[src/rtl/obuft_serial_driver.sv]
// obuft_serial_driver
//
// Serializes parallel words onto a single half-duplex pad by generating the
// data (I) and tri-state enable (T) inputs of the pad's OBUFT buffer. The pad
// is released (high-Z) whenever no frame is in flight. It is driven high for
// TURN_CYC clocks before and after every burst of words. Words are sent MSB
// first, and each bit is held for CLK_DIV clocks. A new word offered in the
// last clock of the current word is appended to the burst with no gap.
//
// Optional feature (compile-time macro OBUFT_DRV_PARITY_EN):
//   Appends an even-parity bit (XOR of the word) after every word. The
//   parity bit is held for CLK_DIV clocks, and the back-to-back accept window
//   moves to the last clock of the parity bit.
//
// Parameters:
//   WIDTH    data word width in bits (>= 2)
//   CLK_DIV  clocks per serial bit (>= 1)
//   TURN_CYC clocks of driven-high guard before/after each burst (>= 1)
//
// Ports:
//   CLK      system clock, rising edge
//   RST_N    asynchronous active-low reset
//   DIN      word to transmit (MSB first)
//   DIN_VLD  DIN valid
//   DIN_RDY  word accepted when DIN_VLD && DIN_RDY at a rising edge
//   PAD_I    OBUFT data input (registered)
//   PAD_T    OBUFT tri-state enable, 1 = high-Z (registered)
//   BUSY     high in any state other than IDLE
//   DONE     one-clock pulse in the first IDLE clock after a burst
module obuft_serial_driver #(
    parameter int WIDTH    = 8,
    parameter int CLK_DIV  = 4,
    parameter int TURN_CYC = 2
) (
    input  logic             CLK,
    input  logic             RST_N,
    input  logic [WIDTH-1:0] DIN,
    input  logic             DIN_VLD,
    output logic             DIN_RDY,
    output logic             PAD_I,
    output logic             PAD_T,
    output logic             BUSY,
    output logic             DONE
);

    localparam int CLK_W  = $clog2(CLK_DIV) + 1;
    localparam int BIT_W  = $clog2(WIDTH) + 1;
    localparam int TURN_W = $clog2(TURN_CYC) + 1;

    localparam logic [CLK_W-1:0]  CLK_LAST  = CLK_W'(CLK_DIV - 1);
    localparam logic [BIT_W-1:0]  BIT_LAST  = BIT_W'(WIDTH - 1);
    localparam logic [TURN_W-1:0] TURN_LAST = TURN_W'(TURN_CYC - 1);

    typedef enum logic [2:0] {
        ST_IDLE  = 3'd0,
        ST_LEAD  = 3'd1,
        ST_SHIFT = 3'd2,
        ST_TRAIL = 3'd3
`ifdef OBUFT_DRV_PARITY_EN
        ,
        ST_PAR   = 3'd4
`endif
    } state_t;

    state_t              state_q, state_d;
    logic [CLK_W-1:0]    clk_cnt_q, clk_cnt_d;
    logic [BIT_W-1:0]    bit_cnt_q, bit_cnt_d;
    logic [TURN_W-1:0]   turn_cnt_q, turn_cnt_d;
    logic [WIDTH-1:0]    sreg_q, sreg_d;
    logic                pad_i_q, pad_i_d;
    logic                pad_t_q, pad_t_d;
    logic                done_q, done_d;
    logic                rdy_c;
    logic                enter_st;
`ifdef OBUFT_DRV_PARITY_EN
    logic                par_q, par_d;
`endif

    // Next-state and datapath logic. The pad outputs are registered from the
    // next state, so PAD_I/PAD_T always reflect the state being occupied.
    always_comb begin
        state_d    = state_q;
        clk_cnt_d  = clk_cnt_q;
        bit_cnt_d  = bit_cnt_q;
        turn_cnt_d = turn_cnt_q;
        sreg_d     = sreg_q;
        done_d     = 1'b0;
        rdy_c      = 1'b0;
        enter_st   = 1'b0;
`ifdef OBUFT_DRV_PARITY_EN
        par_d      = par_q;
`endif

        case (state_q)
            ST_IDLE: begin
                rdy_c = 1'b1;
                if (DIN_VLD) begin
                    sreg_d   = DIN;
`ifdef OBUFT_DRV_PARITY_EN
                    par_d    = ^DIN;
`endif
                    state_d  = ST_LEAD;
                    enter_st = 1'b1;
                end
            end

            ST_LEAD: begin
                if (turn_cnt_q == TURN_LAST) begin
                    state_d  = ST_SHIFT;
                    enter_st = 1'b1;
                end else begin
                    turn_cnt_d = turn_cnt_q + TURN_W'(1);
                end
            end

            ST_SHIFT: begin
                if (clk_cnt_q != CLK_LAST) begin
                    clk_cnt_d = clk_cnt_q + CLK_W'(1);
                end else if (bit_cnt_q != BIT_LAST) begin
                    // Next bit: shift left so the MSB always holds the bit on the pad.
                    clk_cnt_d = '0;
                    bit_cnt_d = bit_cnt_q + BIT_W'(1);
                    sreg_d    = {sreg_q[WIDTH-2:0], 1'b1};
                end else begin
`ifdef OBUFT_DRV_PARITY_EN
                    state_d  = ST_PAR;
                    enter_st = 1'b1;
`else
                    // Last clock of the word: a new word continues the burst.
                    rdy_c    = 1'b1;
                    enter_st = 1'b1;
                    if (DIN_VLD) begin
                        sreg_d  = DIN;
                        state_d = ST_SHIFT;
                    end else begin
                        state_d = ST_TRAIL;
                    end
`endif
                end
            end

`ifdef OBUFT_DRV_PARITY_EN
            ST_PAR: begin
                if (clk_cnt_q != CLK_LAST) begin
                    clk_cnt_d = clk_cnt_q + CLK_W'(1);
                end else begin
                    rdy_c    = 1'b1;
                    enter_st = 1'b1;
                    if (DIN_VLD) begin
                        sreg_d  = DIN;
                        par_d   = ^DIN;
                        state_d = ST_SHIFT;
                    end else begin
                        state_d = ST_TRAIL;
                    end
                end
            end
`endif

            ST_TRAIL: begin
                if (turn_cnt_q == TURN_LAST) begin
                    state_d  = ST_IDLE;
                    done_d   = 1'b1;
                    enter_st = 1'b1;
                end else begin
                    turn_cnt_d = turn_cnt_q + TURN_W'(1);
                end
            end

            default: begin
                state_d  = ST_IDLE;
                enter_st = 1'b1;
            end
        endcase

        // Every state entry (including SHIFT re-entry for a chained word) restarts the counters.
        if (enter_st) begin
            clk_cnt_d  = '0;
            bit_cnt_d  = '0;
            turn_cnt_d = '0;
        end

        pad_t_d = (state_d == ST_IDLE);
        pad_i_d = 1'b1;
        if (state_d == ST_SHIFT) begin
            pad_i_d = sreg_d[WIDTH-1];
        end
`ifdef OBUFT_DRV_PARITY_EN
        if (state_d == ST_PAR) begin
            pad_i_d = par_d;
        end
`endif
    end

    // Control registers
    always_ff @(posedge CLK or negedge RST_N) begin
        if (!RST_N) begin
            state_q    <= ST_IDLE;
            clk_cnt_q  <= '0;
            bit_cnt_q  <= '0;
            turn_cnt_q <= '0;
            pad_i_q    <= 1'b1;
            pad_t_q    <= 1'b1;
            done_q     <= 1'b0;
        end else begin
            state_q    <= state_d;
            clk_cnt_q  <= clk_cnt_d;
            bit_cnt_q  <= bit_cnt_d;
            turn_cnt_q <= turn_cnt_d;
            pad_i_q    <= pad_i_d;
            pad_t_q    <= pad_t_d;
            done_q     <= done_d;
        end
    end

    // Data registers: contents are only meaningful after a load in IDLE/window
    always_ff @(posedge CLK) begin
        sreg_q <= sreg_d;
`ifdef OBUFT_DRV_PARITY_EN
        par_q  <= par_d;
`endif
    end

    assign DIN_RDY = RST_N & rdy_c;
    assign PAD_I   = pad_i_q;
    assign PAD_T   = pad_t_q;
    assign BUSY    = (state_q != ST_IDLE);
    assign DONE    = done_q;

endmodule

[config.mk]
export PLATFORM = ihp-sg13g2
export DESIGN_NAME = obuft_serial_driver
export DESIGN_NICKNAME = d
export VERILOG_FILES = /design/src/rtl/obuft_serial_driver.sv
export SDC_FILE = /design/constraint.sdc
export NUM_CORES = 1
export LEC_CHECK = 0
export ABC_AREA = 1
export CAP_MARGIN = 10
export CORE_AREA = 18 18 81 84
export CTS_BUF_LIST = sg13g2_buf_4 sg13g2_buf_8
export DETAILED_ROUTE_END_ITERATION = 16
export DIE_AREA = 0 0 99 102
export DONT_BUFFER_PORTS = 1
export PLACE_DENSITY_LB_ADDON = 0.15
export RECOVER_POWER = 50
export SLEW_MARGIN = 20
export SYNTH_ARGS = -nofsm -noshare
export SYNTH_HDL_FRONTEND = slang
export SYNTH_SLANG_ARGS = --single-unit
[constraint.sdc]
create_clock -name CLK -period 1 [get_ports CLK]
set_input_delay 0 -clock CLK [delete_from_list [all_inputs] [get_ports CLK]]
set_output_delay 0 -clock CLK [all_outputs]
set_load 0.02 [all_outputs]
Word-level counts from Yosys, hierarchy flattened
Index checks and enable logic that the tools add are counted.
{"block": "classes", "eq_ne": 10, "add_sub_neg": 3, "n_mux": 30, "bitwise": 1, "n_shift": 0, "n_reduce_logical": 13, "div": 0, "n_mul": 0, "magnitude_cmp": 0}
{"cell": "$mux 3", "n": 9}
{"cell": "$mux 8", "n": 3}
{"cell": "$mux 4", "n": 4}
{"cell": "$pmux 8 s2", "n": 1}
{"cell": "$pmux 3 s4", "n": 1}
{"cell": "$eq 3x2->1 const B", "n": 3}
{"cell": "$reduce_bool 2->1", "n": 4}
{"cell": "$mux 1", "n": 7}
{"cell": "$logic_not 3->1", "n": 2}
{"cell": "$mux 2", "n": 3}
{"cell": "$ne 2x2->1 const B", "n": 3}
{"cell": "$reduce_and 2->1", "n": 3}
{"cell": "$reduce_bool 3->1", "n": 2}
{"cell": "$add 4x1->4 const B", "n": 1}
{"cell": "$ne 4x3->1 const B", "n": 1}
{"cell": "$add 3x1->3 const B", "n": 1}
{"cell": "$eq 3x1->1 const B", "n": 1}
{"cell": "$ne 3x2->1 const B", "n": 1}
{"cell": "$pmux 1 s3", "n": 1}
{"cell": "$reduce_and 3->1", "n": 1}
{"cell": "$add 2x1->2 const B", "n": 1}
{"cell": "$eq 2x1->1 const B", "n": 1}
{"cell": "$pmux 1 s2", "n": 1}
{"cell": "$reduce_or 2->1", "n": 1}
{"cell": "$and 1x1->1", "n": 1}
{"block": "totals", "in_bits": 11, "mem_count": 0, "latchBits": 0, "output_inout_bits": 5, "elab_cells": 66, "ramBits": 0, "rom_bits": 0, "reg_bits": 23}

Depth between registers and ports, before layout
Gate-level depths: netlist of the first run.
{"block": "depth", "word_depth": 6, "mapped_depth": 8, "depth_no_buf": 8}

Least setup slack after synthesis of the first run
Ideal clock, no wire load.
{"block": "synth_path", "path_kind": "reg2reg", "start": "register state_q[0]", "end": "register clk_cnt_q[2]", "arrival_time_ns": 0.782, "path_stages_with_launch": 9, "setup_time_ns": 0.122, "n_path_buf": 0, "slack_ns": 0.096, "t_required_ns": 0.878, "period_less_slack_ns": 0.904, "path_cell_list": "dfrbpq_1 nor2_2 inv_2 nor2_2 nor2_2 inv_1 nor2_2 inv_1 a21oi_1"}
{"block": "synth_between", "elab_chain_len": 5, "word_cells_on_any_way": 10, "cone_classes": "eq/ne: 3; mux: 2; reduce/logical: 5"}
{"item": "from (decl)", "line": "65", "text": "state_t state_q, state_d;"}
{"item": "from (signal assigned)", "line": "206", "text": "state_q <= state_d;"}
{"item": "$eq 3x2->1 / $eq 3x1->1 (equally long branches)", "line": "94", "text": "case (state_q)"}
{"item": "$reduce_or 2->1 (no source line)"}
{"item": "$pmux 1 s3", "line": "94"}
{"item": "$reduce_bool 3->1 (no source line) / $reduce_bool 2->1 (equally long branches)"}
{"item": "$reduce_and 2->1 (no source line)"}
{"item": "to (signal assigned)", "line": "207", "text": "clk_cnt_q <= clk_cnt_d;"}
{"item": "to (decl)", "line": "66", "text": "logic [CLK_W-1:0] clk_cnt_q, clk_cnt_d;"}
Several ways; a longest one is shown, not always the timed one.
A chain may end at the register's enable or synchronous reset.

Worst setup path after layout of the first run
{"block": "layout_path", "start": "register state_q[1]", "end": "output port DIN_RDY"}
{"block": "layout_between", "elab_chain_len": 3, "word_cells_on_any_way": 4, "cone_classes": "eq/ne: 1; mux: 1; bitwise: 1; reduce/logical: 1"}
{"item": "$eq 3x2->1 / $logic_not 3->1 (equally long branches)", "line": "94"}
{"item": "$pmux 1 s2 *", "line": "94"}
{"item": "$and 1x1->1 *", "line": "224", "text": "assign DIN_RDY = RST_N & rdy_c;"}
{"item": "to (decl)", "line": "39", "text": "output logic DIN_RDY,"}
Mark *: on every way between the ends. The rest lies on a longest branch, timed or not.

==> flow_metrics.env, run 1 <==
export IMPL_p_int_uw=2370
export IMPL_synth_compound_area_share_pct=7.35
export IMPL_cts_tree="done"
export IMPL_cp_required_ps=1000
export IMPL_synth_area_leaders="dfrbpq_1 (51%), nand2_1 (8.7%), nand3_1 (6.1%)"
export IMPL_syn_area_um2=2100
export IMPL_grt_usage_pct=5.13
export IMPL_wl_mm=3.52
export IMPL_overflow=0
export IMPL_avgViaCountPerCell=5.47
export IMPL_hold_worst_slack_ps=0.332
export IMPL_netlist_instances=142
export IMPL_finalHoldViolations=0
export IMPL_initial_core_util_pct=52.3
export IMPL_finalCriticalPeriod_ps=940
export IMPL_critPathCaptureType="primary output"
export IMPL_core_area_um2=4010
export IMPL_clk_pin_slew_ps=40
export IMPL_ys_seq_area_share_pct=51.4
export IMPL_avgSynthCellArea_um2=14.8
export IMPL_cts_buffers=5
export IMPL_grt_pass1_wl_mm=5.57
export IMPL_tightestPinTransition_ps=255
export IMPL_synthSimpleGateAreaFrac_pct=34.3
export IMPL_start_kind="flop"
export IMPL_num_rows=17
export IMPL_hpwlAfterDp_mm=2.44
export IMPL_max_slew_margin_rel_pct=89.8
export IMPL_rsz0062_at_grt="yes"
export IMPL_synth_comb_area_leader="simple AND/OR/NAND/NOR gates"
export IMPL_p_switching_uw=945
export IMPL_path_class="flop to primary output"
export IMPL_nWellTaps=0
export IMPL_ant_nets=0
export IMPL_io_pins=16
export IMPL_yosys_warnings=1
export IMPL_drive_above_1_share_pct=17.2
export IMPL_antenna_cells=0
export IMPL_port_buffers=0
export IMPL_drv_slew=0
export IMPL_cp_arrival_ps=940
export IMPL_vias=985
export IMPL_skew_ps=4.81
export IMPL_drc=0
export IMPL_drv_fanout=0
export IMPL_die_area_um2=10100
export IMPL_post_route_util_pct=62.0
export IMPL_synthMuxAreaShare_pct=0
export IMPL_clk_path_buf_depth=2
export IMPL_pwr_share_clk_pct=11.5
export IMPL_status="complete, no violations"
export IMPL_die_h_um=102
export IMPL_ys_ff_latch=22
export IMPL_synth_ff_type="dfrbpq_1"
export IMPL_drv_cap=0
export IMPL_synth_xor_area_share_pct=2.08
export IMPL_drt_pass1_iter_count=4
export IMPL_fmax_mhz=1060
export IMPL_combPwrFrac_pct=34.2
export IMPL_h_tree_depth=2
export IMPL_leakagePower_uw=0.106
export IMPL_grt_max_degree=16
export IMPL_routabilityCongestion=0.481
export IMPL_setup_viol=0
export IMPL_yosysTopAreaCell="dfrbpq_1"
export IMPL_power_density_nw_per_um2=1330
export IMPL_seqPwrFrac_pct=54.3
export IMPL_dieWidth_um=99
export IMPL_syn_to_final_growth_pct=18.5
export IMPL_root_buffer="buf_4"
export IMPL_cp_max_fo=6
export IMPL_routedWlPerCell_um=19.6
export IMPL_cts_sinks=22
export IMPL_grt_pass1_vias=968
export IMPL_worstSkewPairLatency_ps=190
export IMPL_synth_distinct_cells=23
export IMPL_final_period_utilization_pct=94.0
export IMPL_drt_iter0_drc=56
export IMPL_min_path_type="input port to flop"
export IMPL_nNetsFinal=191
export IMPL_swShare_pct=28.5
export IMPL_antenna_found_initial=0
export IMPL_vdd_drop_max_mv=8.21
export IMPL_yosys_area_top_type_share_pct=51.4
final cells by class:
class                   instances  area (um^2)
multi-input cells             103          925
clock inverters                 2         10.9
tie cells                       8         58.1
clock buffers                   5         72.6
inverters                      15         88.9
fillers                       226         1520
flip-flops and latches         22         1080
repair buffers                 25          247
cells in the mapped netlist (2+ instances only):
cell type,instances
a21oi_1,11
dfrbpq_1,22
inv_1,13
nand2_1,25
nand2_2,5
nand2b_1,5
nand3_1,14
nor2_1,13
nor2_2,6
nor2b_1,5
nor3_1,5
o21ai_1,6
xor2_1,2
final timing paths:
kind	start	endpoint	cells past startpoint	slack, ps
setup / recovery	state_q[1]	DIN_RDY	6	60
hold reg to reg	bit_cnt_q[3]	bit_cnt_q[3]	2	290
setup reg to reg	state_q[1]	PAD_T	7	60
hold / removal	DIN_VLD	sreg_q[7]	3	0.3
min in group asynchronous	RST_N	state_q[0]	2	520
max in group asynchronous	RST_N	DONE	2	370
metrics by stage:
stage               instances  setup slack, ps  setup TNS [ps]  cell area, um^2  total power (uW)
global route              180            -39.1            -167             2490              3540
CTS                       169             10.9               0             2390              3220
detailed placement        156             49.5               0             2230              2810
floorplan                 149             96.0               0             2150              2530
finish                    180             59.7               0             2490              3310
global placement          156             54.1               0             2230              2780
repair_timing:
action,4_1_cts,5_1_grt
hold buffers,3,0
gates cloned,0,0
resized for setup,3,6
setup buffers,3,9
hold endpoints to repair,16,0
pin swaps,2,3
setup endpoints to repair,1,12
flip-flops by register name, summed over array words and instances, names as in the netlist:
name        flops
sreg_q          8
bit_cnt_q       4
clk_cnt_q       3
state_q         2
turn_cnt_q      2
DONE            1
PAD_I           1
PAD_T           1
worst max-delay path, stage by stage, from the launching register on:
cell	delay, ps
dfrbpq_2	210
inv_4	30
nor2_2	90
nor2b_2	150
nand2_2	60
nand2_2	60
and2_2	140
cell usage in the layout (no fill, tap or decap):
master / n
a21oi_1: 11
and2_2: 1
buf_1: 17
buf_2: 3
buf_4: 5
buf_8: 2
dfrbpq_1: 19
dfrbpq_2: 3
dlygate4sd3_1: 3
inv_1: 15
inv_2: 1
inv_4: 1
nand2_1: 25
nand2_2: 5
nand2b_1: 5
nand3_1: 14
nand3b_1: 1
nor2_1: 11
nor2_2: 8
nor2b_1: 5
nor2b_2: 1
nor3_1: 5
nor3_2: 1
o21ai_1: 6
or2_1: 1
tiehi: 8
xnor2_1: 1
xor2_1: 2
power by group through the flow:
stage / logic, uW / registers, uW / clock network [uW]
floorplan: 747 / 1780 / 0
global placement: 988 / 1800 / 0
detailed placement: 1010 / 1800 / 0
CTS: 1040 / 1800 / 391
global route: 1280 / 1830 / 436
finish: 1130 / 1800 / 380
layer usage:
| metal | routed length (um) | up-vias | track usage, % |
|---|---|---|---|
| Metal3 | 1520 | 11 | 8.51 |
| Metal2 | 1970 | 431 | 12.4 |
| Metal1 | - | 543 | - |
| Metal4 | 33 | 0 | 0 |
| Metal5 | 0 | - | 0 |
kinds of logic (layout without fill, tap and decap cells):
kind of cell / after synthesis / after routing
buffers and inverters: 16 / 47
AND/OR/NAND/NOR: 83 / 83
flip-flops: 22 / 22
other: 1 / 8
XOR/XNOR: 3 / 3
AO/OA/AOI/OAI: 17 / 17
Note: power is estimated with default switching activity, not from simulation.
==> run 2, diff against run 1 <==
--- a/config.mk
+++ b/config.mk
@@ -12,6 +12,7 @@
 export DETAILED_ROUTE_END_ITERATION = 16
 export DIE_AREA = 0 0 99 102
 export DONT_BUFFER_PORTS = 1
+export MAX_ROUTING_LAYER = Metal4
 export PLACE_DENSITY_LB_ADDON = 0.15
 export RECOVER_POWER = 50
 export SLEW_MARGIN = 20
==> run 2 against run 1 <==
Against the previous run: global-route usage is 2.0 points higher; final cell count down 2.2%; maximum frequency up 1.4%; the run now ends with hold timing unresolved; power rose by 0.20%.
==> flow_metrics.env, run 2 (synthesis results as in run 1) <==
export IMPL_status="finished, violations left"
export IMPL_violations="hold timing"
export IMPL_ant_nets=0
export IMPL_h_tree_depth=2
export IMPL_min_path_type="input port to flop"
export IMPL_p_int_uw=2380
export IMPL_overflow=0
export IMPL_reg_top3="sreg_q (8), bit_cnt_q (4), clk_cnt_q (3)"
export IMPL_skew_ps=5.40
export IMPL_place_ws_ps=49.5
export IMPL_drt_pass1_iter_count=4
export IMPL_power_uw=3320
export IMPL_drv_slew=0
export IMPL_final_cell_mix="nand2_1 (24), dfrbpq_1 (19), inv_1 (15)"
export IMPL_leakagePower_uw=0.106
export IMPL_cts_buffers=5
export IMPL_core_area_um2=4010
export IMPL_port_buffers=0
export IMPL_cp_top_family="simple AND/OR/NAND/NOR gates"
export IMPL_pwr_share_clk_pct=11.5
export IMPL_largest_reg_flops=8
export IMPL_drt_iter0_drc=42
export IMPL_seqPwrFrac_pct=54.5
export IMPL_drv_cap=0
export IMPL_max_slew_margin_rel_pct=89.7
export IMPL_cp_required_ps=1000
export IMPL_metal3_length_mm=1.48
export IMPL_cp_max_fo=6
export IMPL_routabilityCongestion=0.595
export IMPL_multiInputGateArea_um2=936
export IMPL_root_buffer="buf_4"
export IMPL_path_class="flop to primary output"
export IMPL_cts_sinks=22
export IMPL_tightestPinTransition_ps=257
export IMPL_hpwlAfterDp_mm=2.44
export IMPL_wl_metal2_mm=1.85
export IMPL_reg2regPathDepth=6
export IMPL_fmax_mhz=1080
export IMPL_grt_pass1_wl_mm=5.57
export IMPL_worstSkewPairLatency_ps=190
export IMPL_swShare_pct=28.4
export IMPL_setup_viol=0
export IMPL_path_common_cell="nand2_2"
export IMPL_cpMaxStageDelayCell="dfrbpq_2"
export IMPL_r2r_start="state_q[0]"
export IMPL_syn_to_final_growth_pct=18.4
export IMPL_dp_cells=156
export IMPL_nWellTaps=0
export IMPL_routedWlPerCell_um=19.6
export IMPL_fin_setup_tns_ps=0
export IMPL_nNetsFinal=187
export IMPL_drive_above_1_share_pct=19.3
export IMPL_hold_path_startpoint="DIN_VLD"
export IMPL_antenna_found_initial=0
export IMPL_rsz0062_at_grt="yes"
export IMPL_finalNonFillerCells=176
export IMPL_r2r_end="PAD_T"
export IMPL_largest_register="sreg_q"
export IMPL_start_kind="flop"
export IMPL_die_h_um=102
export IMPL_grt_usage_pct=7.08
export IMPL_die_area_um2=10100
export IMPL_cp_arrival_ps=930
export IMPL_top_layer="Metal4"
export IMPL_clk_pin_slew_ps=40
export IMPL_wl_mm=3.44
export IMPL_cp_buffers_inverters=0
export IMPL_grt_max_degree=16
export IMPL_slowest_delay_ps=220
export IMPL_final_common_cell="nand2_1"
export IMPL_initial_core_util_pct=52.3
export IMPL_num_rows=17
export IMPL_grt_pass1_vias=978
export IMPL_startpoint="state_q[0]"
export IMPL_combPwrFrac_pct=34.0
export IMPL_worst_path_stages=5
export IMPL_wl_metal4_um=111
export IMPL_io_pins=16
export IMPL_finalHoldViolations=1
export IMPL_regArea_um2=1080
export IMPL_power_density_nw_per_um2=1340
export IMPL_critPathCaptureType="primary output"
export IMPL_drv_fanout=0
export IMPL_fill_cells=228
export IMPL_avgViaCountPerCell=5.50
export IMPL_vias=968
export IMPL_drc=0
export IMPL_finalCriticalPeriod_ps=927
export IMPL_clk_path_buf_depth=2
export IMPL_path_cells="nor2_2 > nor2b_2 > nand2_2 > nand2_2 > and2_2"
export IMPL_final_period_utilization_pct=92.7
export IMPL_vdd_drop_max_mv=5.73
export IMPL_critPathCapture="DIN_RDY"
export IMPL_dieWidth_um=99
export IMPL_setup_slack_ps=72.8
export IMPL_cts_tree="done"
export IMPL_post_route_util_pct=61.9
export IMPL_antenna_cells=0
export IMPL_ff2ff_setup_slack_ps=70
export IMPL_hold_worst_slack_ps=-1.45
export IMPL_p_switching_uw=942
-- run 2: cell types whose count changed in the layout (fill, tap and decap cells not counted), sizes merged --
| cell | change |
|---|---|
| buf | -4 |
-- run 2: per-stage QoR --
stage	hold slack [ps]	instance area (um^2)
finish	-1.45	2480
global placement	103	2230
global route	11.3	2480
detailed placement	104	2230
CTS	1.36	2390
floorplan	97.0	2150
-- run 2: power groups by stage --
stage,Combinational [uW],Sequential [uW],Clock (uW)
final,1130,1810,381
after global routing,1270,1840,436
after CTS,1040,1800,391
after detailed placement,1010,1800,0
after global placement,988,1800,0
after floorplan,747,1780,0
-- run 2: worst min-delay path by stage --
stage / end / slack (ps) / cells after the start
after floorplan: DONE / 100 / 0
after global placement: bit_cnt_q[2] / 100 / 0
after detailed placement: bit_cnt_q[2] / 100 / 0
after CTS: sreg_q[7] / 1 / 3
after global routing: sreg_q[7] / 10 / 3
final: sreg_q[7] / -1 / 3
-- run 2: layer usage --
layer / vias to the layer above / track usage (%)
Metal1: 535 / -
Metal2: 413 / 12.4
Metal3: 20 / 8.47
Metal4: 0 / 0
Metal5: - / -
-- run 2: worst register-to-register path, stage delays in order (launching register included) --
cell and delay, ps:
dfrbpq_2 220, nor2_2 110, nor2b_2 140, buf_2 90, nand3_1 100, nand2_1 60, or2_1 70
-- run 2: timing repair --
| item | in CTS | in global routing |
|---|---|---|
| endpoints found under the hold margin | 16 | 0 |
| hold buffers | 3 | 0 |
| resized for setup | 3 | 10 |
| setup buffers | 3 | 5 |
| cloned | 0 | 0 |
| pin swaps | 2 | 3 |
| endpoints found under the setup margin | 1 | 12 |
-- run 2: layout make-up --
| type | instances | share of cell area, % |
|---|---|---|
| tie | 8 | 2.34 |
| clock inverter | 2 | 0.438 |
| inverter | 15 | 3.58 |
| clock buffer | 5 | 2.92 |
| sequential | 22 | 43.6 |
| multi-input combinational | 103 | 37.7 |
| timing repair buffer | 21 | 9.42 |
==> run 3, diff against run 2 <==
--- a/config.mk
+++ b/config.mk
@@ -7,10 +7,10 @@
 export LEC_CHECK = 0
 export ABC_AREA = 1
 export CAP_MARGIN = 10
-export CORE_AREA = 18 18 81 84
+export CORE_MARGIN = 24
+export CORE_UTILIZATION = 50
 export CTS_BUF_LIST = sg13g2_buf_4 sg13g2_buf_8
 export DETAILED_ROUTE_END_ITERATION = 16
-export DIE_AREA = 0 0 99 102
 export DONT_BUFFER_PORTS = 1
 export MAX_ROUTING_LAYER = Metal4
 export PLACE_DENSITY_LB_ADDON = 0.15
==> run 3 against run 2 <==
Against the previous run: the flow still finishes with violations (hold timing); routed wire length grew 7.1%; sequential share of layout area hardly changed; critical path type unchanged; combinational power grew 5%.
==> flow_metrics.env, run 3 (synthesis results as in run 1) <==
export IMPL_routedWlPerCell_um=20.7
export IMPL_root_buffer="buf_4"
export IMPL_grt_usage_pct=5.96
export IMPL_leakagePower_uw=0.0995
export IMPL_path_common_cell="nand2_2"
export IMPL_port_buffers=0
export IMPL_final_common_cell="nand2_1"
export IMPL_rsz0062_at_grt="yes"
export IMPL_finalHoldViolations=1
export IMPL_final_cell_mix="nand2_1 (22), dfrbpq_1 (17), inv_1 (14), nand3_1 (14), buf_1 (13)"
export IMPL_cp_arrival_ps=990
export IMPL_clk_path_buf_depth=2
export IMPL_start_kind="flop"
export IMPL_largest_reg_flops=8
export IMPL_reg_top3="sreg_q (8), bit_cnt_q (4), clk_cnt_q (3)"
export IMPL_largest_register="sreg_q"
export IMPL_power_density_nw_per_um2=1360
export IMPL_cp_max_fo=4
export IMPL_grt_pass1_vias=997
export IMPL_num_rows=16
export IMPL_antenna_cells=0
export IMPL_grt_max_degree=16
export IMPL_min_path_type="input port to flop"
export IMPL_path_class="flop to primary output"
export IMPL_wl_mm=3.69
export IMPL_die_area_um2=12700
export IMPL_cts_buffers=5
export IMPL_post_route_cell_area_um2=2490
export IMPL_cpMaxStageDelayCell="dfrbpq_2"
export IMPL_vdd_drop_max_mv=20.1
export IMPL_initial_core_util_pct=53.9
export IMPL_setup_viol=0
export IMPL_drv_cap=0
export IMPL_avgViaCountPerCell=5.51
export IMPL_nNetsFinal=189
export IMPL_ant_nets=0
export IMPL_drive_above_1_share_pct=21.9
export IMPL_drc=0
export IMPL_drv_fanout=0
export IMPL_hold_worst_slack_ps=-0.573
export IMPL_drt_iter0_drc=53
export IMPL_cts_tree="done"
export IMPL_critPathCaptureType="primary output"
export IMPL_nWellTaps=0
export IMPL_io_pins=16
export IMPL_die_h_um=113
export IMPL_clk_pin_slew_ps=40
export IMPL_hpwlAfterDp_mm=2.68
export IMPL_slowest_delay_ps=210
export IMPL_syn_to_final_growth_pct=18.9
export IMPL_post_route_util_pct=64.1
export IMPL_cp_required_ps=1000
export IMPL_max_slew_margin_rel_pct=88.2
export IMPL_overflow=0
export IMPL_path_cells="inv_4 > nor2_2 > nor2b_2 > buf_2 > nand2_2 > nand2_2 > and2_2"
export IMPL_post_dp_cell_area_um2=2210
export IMPL_skew_ps=4.85
export IMPL_antenna_found_initial=0
export IMPL_dieWidth_um=113
export IMPL_final_period_utilization_pct=99.3
export IMPL_status="finished, violations left"
export IMPL_tightestPinTransition_ps=295
export IMPL_fmax_mhz=1010
export IMPL_fin_setup_tns_ps=0
export IMPL_routabilityCongestion=0.581
export IMPL_dp_cells=155
export IMPL_core_area_um2=3890
export IMPL_fill_cells=212
export IMPL_finalNonFillerCells=178
export IMPL_grt_pass1_wl_mm=5.89
export IMPL_drv_slew=0
export IMPL_finalCriticalPeriod_ps=993
export IMPL_worstSkewPairLatency_ps=190
export IMPL_violations="hold timing"
export IMPL_vias=981
export IMPL_drt_pass1_iter_count=4
export IMPL_h_tree_depth=2
export IMPL_cts_sinks=22
## run 3: changes by cell type in the layout (fill, tap and decap cells not counted), moves of 2 or more
cell | previous run | this run
dfrbpq_1 | 19 | 17
nand2_2 | 6 | 8
buf_2 | 3 | 5
dfrbpq_2 | 3 | 5
nand2_1 | 24 | 22
## run 3: worst max-delay path: cells and delay by family, from the launching register on
family                 cells  cell delay (ps)
AND/OR/NAND/NOR            5              480
buffers and inverters      2              120
flip-flops                 1              210
## run 3: metrics by stage
step / total power, uW / setup slack [ps] / hold WS [ps]
2_1_floorplan: 2530 / 96.0 / 97.0
3_3_place_gp: 2740 / 51.3 / 105
3_5_place_dp: 2790 / 46.1 / 105
4_1_cts: 3220 / 13.7 / 0.534
5_1_grt: 3590 / -43.5 / 3.05
6_report: 3380 / 6.83 / -0.573
## run 3: worst paths after layout
check / end / from / depth (start not counted) / slack [ps]
min in group asynchronous: state_q[0] / RST_N / 2 / 480
min: sreg_q[6] / DIN_VLD / 3 / -0.6
min reg2reg: bit_cnt_q[3] / bit_cnt_q[3] / 2 / 290
max: DIN_RDY / state_q[1] / 7 / 7
max reg2reg: sreg_q[2] / state_q[1] / 9 / 7
max in group asynchronous: DONE / RST_N / 2 / 420
## run 3: layout make-up
type | count | area, um^2 | area share, %
Clock buffer | 5 | 72.6 | 2.91
Clock inverter | 2 | 10.9 | 0.436
Inverter | 15 | 90.7 | 3.64
Multi-Input combinational cell | 103 | 933 | 37.4
Sequential cell | 22 | 1090 | 43.6
Tie cell | 8 | 58.1 | 2.33
Timing Repair Buffer | 23 | 243 | 9.75
## run 3: where the power goes
group          internal, uW  switching, uW
clock network           190            183
registers              1670            147
logic                   549            644
## run 3: repair_timing
| item | CTS | global route |
|---|---|---|
| setup endpoints to repair | 1 | 17 |
| resized for setup | 1 | 15 |
| setup buffers | 4 | 8 |
| endpoints found under the hold margin | 15 | 0 |
| pin swaps | 2 | 10 |
| hold buffers | 2 | 0 |
## run 3: metal layers
metal	vias up	wire length [um]	global-route usage [%]
Metal5	-	0	-
Metal4	0	29	0
Metal3	10	1530	6.73
Metal2	432	2130	10.9
Metal1	539	-	-
